--- src/rtl/mas_alu_pkg.sv ---
// mas_alu_pkg: shared types and constants for the MAS integer ALU.
//   MAS_ALU_BLEN_DEFAULT : default operand/result width (power of two, >= 8)
//   type_mas_alu_cmd     : operation select driven by the MAS command sequencer
//   mas_alu_fsm_state_t  : control FSM state encoding (exposed by mas_alu_fsm)
package mas_alu_pkg;

  localparam int MAS_ALU_BLEN_DEFAULT = 32;

  typedef enum logic [1:0] {
    MAS_ALU_ADD    = 2'd0,
    MAS_ALU_SUB    = 2'd1,
    MAS_ALU_RSHIFT = 2'd2,
    MAS_ALU_LSHIFT = 2'd3
  } type_mas_alu_cmd;

  typedef enum logic [1:0] {
    MAS_ALU_FSM_IDLE = 2'd0,
    MAS_ALU_FSM_OPER = 2'd1,
    MAS_ALU_FSM_DONE = 2'd2
  } mas_alu_fsm_state_t;

endpackage

--- src/rtl/mas_alu_fsm.sv ---
// mas_alu_fsm: request sequencer for the MAS ALU.
//   IDLE -> OPER on req; OPER -> DONE always; DONE -> OPER on req, else IDLE.
// Ports:
//   clk, rst_n          : clock, async active-low reset (already deassert-synchronised)
//   mas_alu_req         : level request, held high for back-to-back operations
//   mas_alu_fsm_state   : current state (debug / checker visibility)
//   mas_alu_fsm_oper    : high while in OPER (result is captured on the edge leaving it)
//   mas_alu_fsm_ready   : high while in DONE
module mas_alu_fsm
  import mas_alu_pkg::*;
(
  input  logic               clk,
  input  logic               rst_n,
  input  logic               mas_alu_req,
  output mas_alu_fsm_state_t mas_alu_fsm_state,
  output logic               mas_alu_fsm_oper,
  output logic               mas_alu_fsm_ready
);

  mas_alu_fsm_state_t state_q;
  mas_alu_fsm_state_t state_d;

  always_ff @(posedge clk or negedge rst_n) begin
    if (!rst_n) begin
      state_q <= MAS_ALU_FSM_IDLE;
    end else begin
      state_q <= state_d;
    end
  end

  always_comb begin
    state_d = state_q;
    case (state_q)
      MAS_ALU_FSM_IDLE: state_d = mas_alu_req ? MAS_ALU_FSM_OPER : MAS_ALU_FSM_IDLE;
      MAS_ALU_FSM_OPER: state_d = MAS_ALU_FSM_DONE;
      MAS_ALU_FSM_DONE: state_d = mas_alu_req ? MAS_ALU_FSM_OPER : MAS_ALU_FSM_IDLE;
      default:          state_d = MAS_ALU_FSM_IDLE;
    endcase
  end

  assign mas_alu_fsm_state = state_q;
  assign mas_alu_fsm_oper  = (state_q == MAS_ALU_FSM_OPER);
  assign mas_alu_fsm_ready = (state_q == MAS_ALU_FSM_DONE);

endmodule

--- src/rtl/mas_alu_top.sv ---
// mas_alu_top: multi-cycle integer ALU (add, sub, right shift, left shift).
// Handshake: mas_alu_req is a level; when sampled high the FSM enters OPER, and on
//   the following edge cmd/op1/op2 are sampled, the result is registered into
//   mas_alu_res and mas_alu_ready is high for exactly one cycle (the DONE cycle).
//   mas_alu_res then holds until the next completed operation.
// Ports:
//   clk, rst_n    : clock, async active-low reset (deassertion synchronised here)
//   mas_alu_req   : request level
//   mas_alu_cmd   : operation select
//   mas_alu_op1   : first operand / shift source
//   mas_alu_op2   : second operand / full-width shift amount
//   mas_alu_res   : registered result
//   mas_alu_ready : one-cycle result-valid pulse
// Build option: define MAS_ALU_ARITH_SHIFT_EN to make MAS_ALU_RSHIFT arithmetic
//   (sign-replicating); by default it is a logical zero-fill shift.
module mas_alu_top
  import mas_alu_pkg::*;
#(
  parameter int MAS_BLEN = MAS_ALU_BLEN_DEFAULT
) (
  input  logic                clk,
  input  logic                rst_n,
  input  logic                mas_alu_req,
  input  type_mas_alu_cmd     mas_alu_cmd,
  input  logic [MAS_BLEN-1:0] mas_alu_op1,
  input  logic [MAS_BLEN-1:0] mas_alu_op2,
  output logic [MAS_BLEN-1:0] mas_alu_res,
  output logic                mas_alu_ready
);

  // Reset: asserts asynchronously, releases two clocks after rst_n rises.
  logic rst_meta_q, rst_meta_d;
  logic rst_sync_q, rst_sync_d;

  always_comb begin
    rst_meta_d = 1'b1;
    rst_sync_d = rst_meta_q;
  end

  always_ff @(posedge clk or negedge rst_n) begin
    if (!rst_n) begin
      rst_meta_q <= 1'b0;
      rst_sync_q <= 1'b0;
    end else begin
      rst_meta_q <= rst_meta_d;
      rst_sync_q <= rst_sync_d;
    end
  end

  mas_alu_fsm_state_t fsm_state;
  logic               fsm_oper;
  logic               fsm_ready;

  mas_alu_fsm mfsm (
    .clk               (clk),
    .rst_n             (rst_sync_q),
    .mas_alu_req       (mas_alu_req),
    .mas_alu_fsm_state (fsm_state),
    .mas_alu_fsm_oper  (fsm_oper),
    .mas_alu_fsm_ready (fsm_ready)
  );

  // Datapath. The whole op2 is the shift amount, so any amount >= MAS_BLEN
  // shifts everything out; it is handled explicitly rather than relying on
  // the operator's out-of-range behaviour.
  logic [MAS_BLEN-1:0] result;
  logic                shift_oob;

  always_comb begin
    result    = '0;
    shift_oob = (mas_alu_op2 >= MAS_BLEN'(MAS_BLEN));
    case (mas_alu_cmd)
      MAS_ALU_ADD: result = mas_alu_op1 + mas_alu_op2;
      MAS_ALU_SUB: result = mas_alu_op1 - mas_alu_op2;
      MAS_ALU_RSHIFT: begin
`ifdef MAS_ALU_ARITH_SHIFT_EN
        result = shift_oob ? {MAS_BLEN{mas_alu_op1[MAS_BLEN-1]}}
                           : MAS_BLEN'($signed(mas_alu_op1) >>> mas_alu_op2);
`else
        result = shift_oob ? '0 : (mas_alu_op1 >> mas_alu_op2);
`endif
      end
      MAS_ALU_LSHIFT: result = shift_oob ? '0 : (mas_alu_op1 << mas_alu_op2);
      default:        result = '0;
    endcase
  end

  // Output registers: capture on the OPER->DONE edge, so ready is high
  // exactly during DONE and res holds otherwise.
  logic [MAS_BLEN-1:0] res_q, res_d;
  logic                ready_q, ready_d;

  always_comb begin
    res_d   = fsm_oper ? result : res_q;
    ready_d = fsm_oper;
  end

  always_ff @(posedge clk or negedge rst_sync_q) begin
    if (!rst_sync_q) begin
      res_q   <= '0;
      ready_q <= 1'b0;
    end else begin
      res_q   <= res_d;
      ready_q <= ready_d;
    end
  end

  assign mas_alu_res   = res_q;
  assign mas_alu_ready = ready_q;

  a_ready_is_done: assert property (@(posedge clk) disable iff (!rst_sync_q)
    (mas_alu_ready == fsm_ready) && (fsm_ready == (fsm_state == MAS_ALU_FSM_DONE)));

endmodule

--- config.mk ---
export PLATFORM = asap7
export DESIGN_NAME = mas_alu_top
export DESIGN_NICKNAME = d
export VERILOG_FILES = /design/src/rtl/mas_alu_pkg.sv /design/src/rtl/mas_alu_fsm.sv /design/src/rtl/mas_alu_top.sv
export SDC_FILE = /design/constraint.sdc
export NUM_CORES = 1
export LEC_CHECK = 0
export ABC_AREA = 1
export BUFFER_PORTS_ARGS = -buffer_cell BUFx4_ASAP7_75t_R
export CORE_MARGIN = 2
export CORE_UTILIZATION = 40
export CORNER = BC
export CTS_CLUSTER_DIAMETER = 25
export DETAILED_ROUTE_END_ITERATION = 10
export PLACE_DENSITY_LB_ADDON = 0.08
export SLEW_MARGIN = 20
export SYNTH_ARGS = -nofsm -noshare
export SYNTH_HDL_FRONTEND = slang
export SYNTH_HIERARCHICAL = 1
export SYNTH_MINIMUM_KEEP_SIZE = 0
export SYNTH_SLANG_ARGS = --single-unit
--- constraint.sdc ---
# times in ps, capacitances in fF
create_clock -name clk -period 710 [get_ports clk]
set_clock_uncertainty 15 [all_clocks]
set_input_delay 0 -clock clk [delete_from_list [all_inputs] [get_ports clk]]
set_output_delay 0 -clock clk [all_outputs]
set_load 1 [all_outputs]
[Word level (Yosys, flattened, before mapping)]
Index checks and enable logic that the tools add are counted.
Storage, ports and cells
  flip-flop bits (word level): 37
  input bits: 69
Operators by class
  $lt $le $gt $ge: 1
  $add $sub $neg: 2
  eq/ne operators: 5
  shift-type cells: 2
  reduce and logical (&&, ||, !) cells: 3
  mux-type cells: 5
Operator list (count)
  $pmux W32 S4: 1
  $mux W32: 2
  $add A32 B32 Y32: 1
  $ge A32 B6 Y1 const B: 1
  $shl A32 B32 Y32: 1
  $shr A32 B32 Y32: 1
  $sub A32 B32 Y32: 1
  $eq A2 B2 Y1 const B: 3
  $eq A2 B1 Y1 const B: 2
  $logic_not A2 Y1: 2
  $pmux W2 S2: 1
  $reduce_or A2 Y1: 1
  $mux W1: 1

[Depth between registers and ports, before layout]
Gate-level depths: netlist (run 1).
  word-level depth: 3
  gate-level depth with buffers: 20
  gate-level depth less buffers: 18

[By module]
Netlist (run 1), hierarchy kept.
By module, submodules not included
  mas_alu_top: area an instance 178.707 um^2, cells an instance 1752, instances 1, sequential area each 13.268 um^2
  mas_alu_fsm: area an instance 1.341 um^2, cells an instance 8, instances 1, sequential area each 0.758 um^2

[Worst setup path before layout (run 1)]
OpenSTA, ideal clock, no wires.
  path type: in2reg
  start: input mas_alu_cmd[1]
  end: register res_q[29] (netlist: mas_alu_res[29])
  required time: 679.9 ps
  setup slack: 393.0 ps
  stages: 17
  buffers on the path: 1
  setup time: 15.1 ps
  data arrival time: 286.9 ps
  path through: BUFx3 > INVx1 > NAND2x2 > OAI21x1 > NAND2x2 > XOR2x2 > XOR2x1 > NAND2x1 > INVx1 > AND2x2 > INVx1 > NOR2x1 > NAND2x1 > NOR2x1 > OAI21x1 > NAND3x1 > AOI21x1
Between the ends
  word-level cells in the longest chain between the ends: 2
  elaborated cells on any way between the ends: 5
  classes of those cells: eq/ne: 3; mux: 1; reduce/logical: 1
RTL lines
  start, declared: RTL line mas_alu_top.sv:24  | input type_mas_alu_cmd mas_alu_cmd,
  $eq A2 B2 Y1, or another cell as far along: RTL line mas_alu_top.sv:72  | case (mas_alu_cmd)
  $pmux W32 S4 *: RTL line mas_alu_top.sv:72
  end signal, assigned: RTL line mas_alu_top.sv:103  | res_q <= res_d;
  end, declared: RTL line mas_alu_top.sv:90  | logic [MAS_BLEN-1:0] res_q, res_d;
Mark *: on every way between the ends. The rest lies on a longest branch, timed or not.
A chain may end at the register's enable or synchronous reset.

[Worst setup path after layout (run 1)]
  start: input mas_alu_op2[0]
  end: register res_q[12] (netlist: mas_alu_res[12])
Between the ends
  word-level cells in the longest chain between the ends: 3
  elaborated cells on any way between the ends: 8
  classes of those cells: add/sub: 2; order compare: 1; shift: 2; mux: 3
RTL lines
  start, declared: RTL line mas_alu_top.sv:26  | input logic [MAS_BLEN-1:0] mas_alu_op2,
  $ge A32 B6 Y1, or another cell as far along: RTL line mas_alu_top.sv:71  | shift_oob = (mas_alu_op2 >= MAS_BLEN'(MAS_BLEN));
  $mux W32 (on tied branches): RTL line mas_alu_top.sv:83, mas_alu_top.sv:80
  $pmux W32 S4 *: RTL line mas_alu_top.sv:72
Marks and branches as above.

==> flow_metrics.tcl, run 1 <==
set metrics [dict create \
    vias 15500 \
    syn_inst 1758 \
    wl_per_cell_um 2.96 \
    crit_path_frequent_cell "AOI21x1" \
    cts_buffer_depth 2 \
    drtAntennaViolNets 0 \
    rrSetupSlack_ps 352 \
    hpwl_um 5120 \
    status "finished clean" \
    worstPathMaxFanout 44 \
    remaining_drc_errors 0 \
    dr.pass1.iters 4 \
    rows 77 \
    place.gp.congestion 0.642 \
    syn_area_sq_um 180 \
    dieHeight_um 25.2 \
    rsz0062_at_grt "no" \
    grt_max_degree 56 \
    grt_pass1_wl_um 8520 \
    clk_pin_slew_worst_paths_ps 17 \
    diodes 0 \
    clkSinkCount 37 \
    drv_slew 0 \
    worstPathCellList "BUFx4 > INVx1 > NOR2x1 > FAx1 > INVx1 > AOI21x1 > OAI21x1 > OAI21x1 > AOI21x1 > OAI21x1 > OR2x2 > AND3x1 > AOI21x1 > AOI21x1" \
    place_area_sq_um 190 \
    io_pins 102 \
    critPathBufInv 3 \
    final_hold_viol_count 0 \
    p_per_area_mw_per_mm2 2630 \
    finalCritPeriodShare_pct 63.0 \
    cp.arrival_ps 460 \
    cts_setup_buffers 0 \
    ys.warnings.count 33 \
    tightestPinTransition_ps 226 \
    grt_pass1_vias 13200 \
    fin_tns_setup_ps 0 \
    grt_overflow_total 0 \
    tritoncts.num_buffers 5 \
    grt_usage_pct 10.9 \
    cp.required_ps 723 \
    drt_iter0_markers 279 \
    start_util_pct 41.0 \
    hp-class "primary input to flop" \
    p_leak_nw 113 \
    critPathSlowestCell "INVx1" \
    crit_path_start_kind "primary input" \
    dieArea_sq_um 635 \
    critPathKind "primary input to flop" \
    layout-drive-gt1-share_pct 17.5 \
    clock_latency_ps 42 \
    maxSlewHeadroom_pct 29.4 \
    wl_um 5930 \
    vias_per_cell 7.74 \
    layout.nets 1917 \
    crit_path_max_incr_delay_ps 118 \
    synth_area_per_cell_sq_um 0.102 \
    timing.hold.ws_ps 0.355 \
    io_buffers 101 \
    cts_root_buf "BUFx4" \
    core_region_area_sq_um 439 \
    setup_viol 0 \
    irDropWorstVdd_mv 1.83 \
    cpLargestDelayFamily "buffers and inverters" \
    end_kind "flop" \
    cap_viol_max_count 0 \
    timing.fmax_mhz 2230 \
    syn_to_final_growth_pct 7.05 \
    final_cell_area_sq_um 193 \
    die_w_um 25.2 \
    htreeDepth 2 \
    cts_tree "done" \
    timing.final.crit_period_ps 448 \
]
## registers in the layout, summed over array words and instances, names as in the netlist
register / count
mas_alu_res: 32
rst_meta_q: 1
mas_alu_ready: 1
mfsm/mas_alu_fsm_state: 2
rst_sync_q: 1
## final cells by class
type | instances | area [sq um]
sequential | 37 | 14.0
inverter | 219 | 9.83
tie | 38 | 1.66
clock inverter | 1 | 0.0729
timing repair buffer | 130 | 12.5
clock buffer | 7 | 0.758
fill | 2494 | 246
multi-input combinational | 1416 | 149
tap | 154 | 4.49
## metrics by stage
| step | worst slack (ps) | total power [mW] | std cells | utilization [%] |
|---|---|---|---|---|
| 6_report | 262 | 0.507 | 2002 | 43.9 |
| 5_1_grt | 253 | 0.527 | 2002 | 43.9 |
| 4_1_cts | 275 | 0.509 | 2002 | 43.9 |
| 3_5_place_dp | 231 | 0.454 | 1971 | 43.3 |
| 3_3_place_gp | 241 | 0.453 | 1971 | 43.3 |
| 2_1_floorplan | 393 | 0.369 | 1794 | - |
## what timing repair did
action,CTS,global route
gates resized for setup,0,0
hold buffers,23,0
hold endpoints to repair,21,0
## layout by cell type (no fill, tap or decap), types with 2 or more instances in the layout
cell type and instances:
INVx1 205, BUFx4 106, TIEHIx1 38, OR2x2 7
OR3x1 13, AND2x2 58, AOI221x1 2, AOI22x1 4
AND3x1 65, OA211x2 3, BUFx2 24, INVx3 2
NOR2x2 16, AO21x1 77, AOI211x1 9, XOR2x2 20
NAND2x1 246, OA21x2 50, NOR2x1 284, OAI21x1 238
XNOR2x2 2, NAND3x1 58, NOR3x1 22, OA22x2 2
AOI21x1 222, NAND2x2 12, BUFx3 6, DFFASRHQNx1 37
INVx2 12
## power breakdown
group | switching [mW] | leakage [nW] | internal [mW]
Clock | 0.0267 | 0.625 | 0.0257
Sequential | 0.00540 | 4.41 | 0.0900
Combinational | 0.230 | 108 | 0.129
## worst reg2reg max path, stage by stage, from the launching register on
cell and delay, ps:
DFFASRHQNx1 47, INVx3 9, NOR2x2 62, INVx1 153, NOR2x1 27, AND2x2 23, AOI21x1 9
## path summary, 6_finish.rpt
kind / startpoint / to / depth (start not counted)
hold reg to reg: rst_meta_q$_DFF_PN0_ / rst_sync_q$_DFF_PN0_ / 1
hold / removal: mas_alu_op1[30] / mas_alu_res[30]$_DFFE_PN0P_ / 6
max in group asynchronous: rst_sync_q$_DFF_PN0_ / mas_alu_res[0]$_DFFE_PN0P_ / 1
min in group asynchronous: rst_n / rst_sync_q$_DFF_PN0_ / 7
setup / recovery: mas_alu_op2[0] / mas_alu_res[12]$_DFFE_PN0P_ / 14
setup reg to reg: mfsm/mas_alu_fsm_state[1]$_DFF_PN0_ / mas_alu_res[17]$_DFFE_PN0P_ / 6
## metal layers
metal	wire length (um)	vias up	track usage (%)
M5	85	2	1.12
M1	-	5898	-
M7	0	-	0
M3	2600	915	19.6
M4	678	62	3.82
M2	2560	8611	28.4
M6	0	0	0
Power figures use the tool's default switching activity.
==> run 2: changes to the inputs <==
Clock period 710 ps to 431 ps, I/O delays scaled along.
==> flow_metrics.tcl, run 2 (synthesis gave the netlist of run 1 again) <==
set metrics [dict create \
    status "finished clean" \
    dieArea_sq_um 635 \
    crit_path_frequent_cell "NOR2x1" \
    grt_usage_pct 10.9 \
    rsz0062_at_grt "no" \
    cp.required_ps 446 \
    cpLargestDelayFamily "simple AND/OR/NAND/NOR gates" \
    placed_cells 1986 \
    remaining_drc_errors 0 \
    fin_ws_ps 75.4 \
    core_region_area_sq_um 439 \
    final_hold_viol_count 0 \
    io_pins 102 \
    dr.pass1.iters 4 \
    largest_reg_flops 32 \
    hpwl_um 5190 \
    cts_setup_buffers 0 \
    drtAntennaViolNets 0 \
    grt_pass1_wl_um 8610 \
    clock_latency_ps 42 \
    fin_tns_setup_ps 0 \
    wl_um 5970 \
    cts_root_buf "BUFx4" \
    crit_path_max_incr_delay_ps 29 \
    dp_slack_ps 40.6 \
    rows 77 \
    p_leak_nw 115 \
    critPathKind "primary input to flop" \
    r2r_cells 5 \
    maxSlewHeadroom_pct 30.1 \
    r2r_end "mas_alu_res[0]$_DFFE_PN0P_" \
    setup_viol 0 \
    p_sw_mw 0.436 \
    start_util_pct 41.0 \
    layout-drive-gt1-share_pct 18.4 \
    crit_start "mas_alu_op2[4]" \
    clock_power_share_pct 12.6 \
    cap_viol_max_count 0 \
    drv_slew 0 \
    reg2reg_from "mfsm/mas_alu_fsm_state[1]$_DFF_PN0_" \
    p_per_area_mw_per_mm2 4420 \
    critPathSlowestCell "NOR2x2" \
    end_kind "flop" \
    place.gp.congestion 0.649 \
    layout.nets 1936 \
    tightestPinTransition_ps 224 \
    io_buffers 101 \
    die_w_um 25.2 \
    hp-start "mas_alu_op1[18]" \
    comb_power_share_pct 69.2 \
    finalCritPeriodShare_pct 82.5 \
    hold_path_depth 5 \
    syn_to_final_growth_pct 8.14 \
    critPathBufInv 6 \
    worstPathMaxFanout 17 \
    crit_path_start_kind "primary input" \
    vias 15700 \
    grt_pass1_vias 13400 \
    grt_max_degree 79 \
    cts_tree "done" \
    hp-class "primary input to flop" \
    clk_pin_slew_worst_paths_ps 18 \
    worstHoldEndpoint "mas_alu_res[18]$_DFFE_PN0P_" \
    fillers 2561 \
    final_common_cell "NOR2x1" \
    clkSinkCount 37 \
    htreeDepth 2 \
    layout.cells.non_filler 2021 \
    rrSetupSlack_ps 190 \
    switching_share_pct 50.8 \
    diodes 0 \
    drt_iter0_markers 184 \
    vias_per_cell 7.75 \
    worstPathCellList "BUFx2 > BUFx4 > NOR2x2 > INVx2 > NOR2x1 > INVx1 > OAI21x1 > NOR2x1 > OAI21x1 > NAND2x2 > NOR2x1 > NAND2x1 > INVx2 > NAND2x1 > INVx1 > NAND2x1 > NOR2x1 > OAI21x1 > NAND3x1 > AOI21x1" \
    wl_per_cell_um 2.95 \
    tritoncts.num_buffers 5 \
    dieHeight_um 25.2 \
    cts_buffer_depth 2 \
    cp.arrival_ps 371 \
    power.internal_mw 0.423 \
    irDropWorstVdd_mv 2.39 \
    grt_overflow_total 0 \
    timing.fmax_mhz 2810 \
    timing.final.crit_period_ps 356 \
    pwr-share-seq_pct 18.2 \
    mostFrequentLayoutCells "NOR2x1 (284), NAND2x1 (246), OAI21x1 (238)" \
]
==> run 2: changes by cell type in the layout (fill, tap and decap cells not counted), sizes merged <==
cell / previous run / this run
BUF: 137 / 156
==> run 2: cell type report <==
class                   count  area (sq um)  share of cell area [%]
clock buffers               7         0.977                   0.502
clock inverters             1        0.0875                  0.0450
inverters                 219          9.83                    5.05
multi-input cells        1416           149                    76.7
flip-flops and latches     37          14.0                    7.21
well taps                 154          4.49                    2.31
tie cells                  38          1.66                   0.855
repair buffers            149          14.2                    7.32
==> run 2: repair_timing <==
item                                    CTS  global route
endpoints found under the setup margin    0             0
hold buffers                             27             0
resized for setup                         0             0
hold endpoints to repair                 20             0
==> run 2: worst max path at each step <==
stage / to / slack (ps) / depth (start not counted)
finish: mas_alu_res[30]$_DFFE_PN0P_ / 75 / 20
global route: mas_alu_res[30]$_DFFE_PN0P_ / 56 / 20
CTS: mas_alu_res[30]$_DFFE_PN0P_ / 80 / 20
detailed placement: mas_alu_res[25]$_DFFE_PN0P_ / 41 / 19
global placement: mas_alu_res[30]$_DFFE_PN0P_ / 42 / 19
floorplan: mas_alu_res[29]$_DFFE_PN0P_ / 114 / 17
==> run 2: stage by stage <==
stage          hold WS, ps  power (mW)  util (%)  instance area (sq um)
2_1_floorplan        -31.9       0.609         -                    181
3_3_place_gp         -17.9       0.747      43.6                    191
3_5_place_dp         -17.8       0.749      43.6                    191
4_1_cts              0.212       0.861      44.3                    194
5_1_grt               1.05       0.893      44.3                    194
6_report              1.05       0.859      44.3                    194
==> run 2: worst min-delay path, stage by stage <==
cell	delay [ps]
BUFx4	19
NOR3x1	13
NOR2x1	17
OAI21x1	14
AOI21x1	7
==> run 2: layer usage <==
layer	up-vias	wire length (um)	global-route usage, %	share of wire, %
M5	0	95	1.15	1.6
M1	5936	-	-	-
M7	-	0	0	0
M3	940	2580	19.6	43
M6	0	0	0	0
M2	8721	2600	29.0	44
M4	58	692	3.61	12
==> run 2: power groups by stage <==
stage               Combinational (mW)  Sequential (mW)  Clock, mW
finish                           0.594            0.157      0.108
global route                     0.622            0.158      0.113
CTS                              0.595            0.157      0.109
detailed placement               0.589            0.160          0
global placement                 0.587            0.160          0
floorplan                        0.449            0.159          0
==> run 3: changes to the inputs <==
Settings changed: ABC_AREA 1 to 0.
Clock period 431 ps to 370 ps, I/O delays scaled along.
==> flow_metrics.tcl, run 3 <==
set metrics [dict create \
    status "finished clean" \
    timing.hold.ws_ps 3.46 \
    maxSlewHeadroom_pct 21.9 \
    power_mw 1.07 \
    crit_path_start_kind "primary input" \
    wl_um 5540 \
    m2_usage_pct 28.2 \
    drt-m2-wl_um 2220 \
    fin_tns_setup_ps 0 \
    fin_ws_ps 51.0 \
    syn_area_sq_um 156 \
    end_kind "flop" \
    start_util_pct 40.8 \
    worstPathCellList "BUFx4 > OR5x1 > BUFx6f > OR5x1 > AO21x1 > AND3x1 > OA21x2 > OA211x2 > AO21x1 > OA21x2 > OR4x1 > NAND3x1 > OA22x2" \
    placed_cells 1657 \
    layout.cells.non_filler 1679 \
    crit_path_max_incr_delay_ps 53 \
    critPathBufInv 2 \
    rsz0062_at_grt "no" \
    dieArea_sq_um 564 \
    dr.pass1.iters 4 \
    cp.required_ps 385 \
    dieHeight_um 23.7 \
    timing.fmax_mhz 3140 \
    final_common_cell "AO21x1" \
    final_hold_viol_count 0 \
    critPathSlowestCell "OR5x1" \
    grt_overflow_total 0 \
    tritoncts.num_buffers 5 \
    dp_slack_ps 11.2 \
    grt_pass1_vias 12200 \
    worstPathMaxFanout 14 \
    htreeDepth 2 \
    p_leak_nw 110 \
    io_pins 102 \
    rows 72 \
    tightestPinTransition_ps 250 \
    syn_inst 1450 \
    multi_input_area_sq_um 128 \
    timing.final.crit_period_ps 319 \
    grt_max_degree 93 \
    cts_tree "done" \
    finalCritPeriodShare_pct 86.2 \
    p_per_area_mw_per_mm2 6290 \
    place.gp.congestion 0.614 \
    clkSinkCount 37 \
    ys.warnings.count 33 \
    wl_m3_um 2560 \
    clock_latency_ps 43 \
    grt_util_m3_pct 21.8 \
    drv_slew 0 \
    wl_m4_um 666 \
    layout.nets 1604 \
    fillers 2117 \
    syn_to_final_growth_pct 8.78 \
    critPathKind "primary input to flop" \
    vias 14700 \
    hp-class "primary input to flop" \
    irDropWorstVdd_mv 2.64 \
    synth_area_per_cell_sq_um 0.108 \
    remaining_drc_errors 0 \
    grt_usage_pct 11.3 \
    largest_reg_flops 32 \
    cts_buffer_depth 2 \
    die_w_um 23.7 \
    cpLargestDelayFamily "simple AND/OR/NAND/NOR gates" \
    wl_per_cell_um 3.30 \
    grt_pass1_wl_um 7910 \
    diodes 0 \
    regArea_sq_um 14.0 \
    cts_setup_buffers 0 \
    clk_pin_slew_worst_paths_ps 18 \
    cp.arrival_ps 334 \
    core_region_area_sq_um 382 \
    busiest_layer "M2" \
    vias_per_cell 8.77 \
    drt_iter0_markers 430 \
    layout-drive-gt1-share_pct 42.1 \
    cap_viol_max_count 0 \
    hpwl_um 4550 \
    drtAntennaViolNets 0 \
    gr-usage-m4_pct 3.48 \
    mostFrequentLayoutCells "AO21x1 (141), OA21x2 (121), INVx1 (106), BUFx4 (106), OR3x1 (100)" \
    cts_root_buf "BUFx4" \
    setup_viol 0 \
    io_buffers 101 \
]
==> run 3: changes by cell type in the layout (fill, tap and decap cells not counted), moves of 71 or more <==
cell     change
NAND2x1    -151
AOI21x1    -187
OA211x2     +72
OA21x2      +71
INVx1       -99
OAI21x1    -200
OR3x1       +87
NOR2x1     -217
==> run 3: metrics by stage <==
| stage | util, % | instance area, sq um |
|---|---|---|
| after global placement | 43.8 | 168 |
| after floorplan | - | 157 |
| after CTS | 44.4 | 170 |
| final | 44.4 | 170 |
| after global routing | 44.4 | 170 |
| after detailed placement | 43.8 | 168 |
==> run 3: report_power, final <==
part           leakage [nW]  total (mW)  switching [mW]  internal (mW)
sequential             4.31       0.192          0.0194          0.172
combinational           105       0.755           0.385          0.371
clock                 0.843       0.119          0.0544         0.0648
total                   110        1.07           0.458          0.608
==> run 3: what timing repair did <==
item / CTS / global route
hold endpoints to repair: 7 / 0
gates resized for setup: 0 / 0
hold buffers: 14 / 0
==> run 3: final timing paths <==
path,startpoint,endpoint,slack [ps],cells after the start
min reg2reg,rst_meta_q$_DFF_PN0_,rst_sync_q$_DFF_PN0_,17,1
max in group asynchronous,rst_sync_q$_DFF_PN0_,mas_alu_res[13]$_DFFE_PN0P_,235,1
min in group asynchronous,rst_n,rst_meta_q$_DFF_PN0_,5,7
min,mas_alu_op1[29],mas_alu_res[29]$_DFFE_PN0P_,3,4
max,mas_alu_op2[1],mas_alu_res[31]$_DFFE_PN0P_,51,13
max reg2reg,mfsm/mas_alu_fsm_state[0]$_DFF_PN0_,mas_alu_res[7]$_DFFE_PN0P_,149,7
==> run 3: final cells by class <==
| cell class | count | area share [%] |
|---|---|---|
| Clock buffer | 7 | 0.542 |
| Inverter | 107 | 2.79 |
| Tie cell | 38 | 0.980 |
| Tap cell | 144 | 2.48 |
| Sequential cell | 37 | 8.27 |
| Multi-Input combinational cell | 1181 | 75.3 |
| Timing Repair Buffer | 164 | 9.59 |
| Clock inverter | 1 | 0.0602 |
==> run 3: layer usage <==
layer  part of all wire (%)  vias up
M7                        0        -
M6                        0        0
M5                      1.6        2
M4                       12       53
M3                       46     1103
M2                       40     8176
M1                        -     5392
==> run 3: tightest hold or removal path, cell delays in order <==
cell and delay [ps]:
BUFx4 19, XNOR2x2 25, AND4x1 14, OA31x2 16
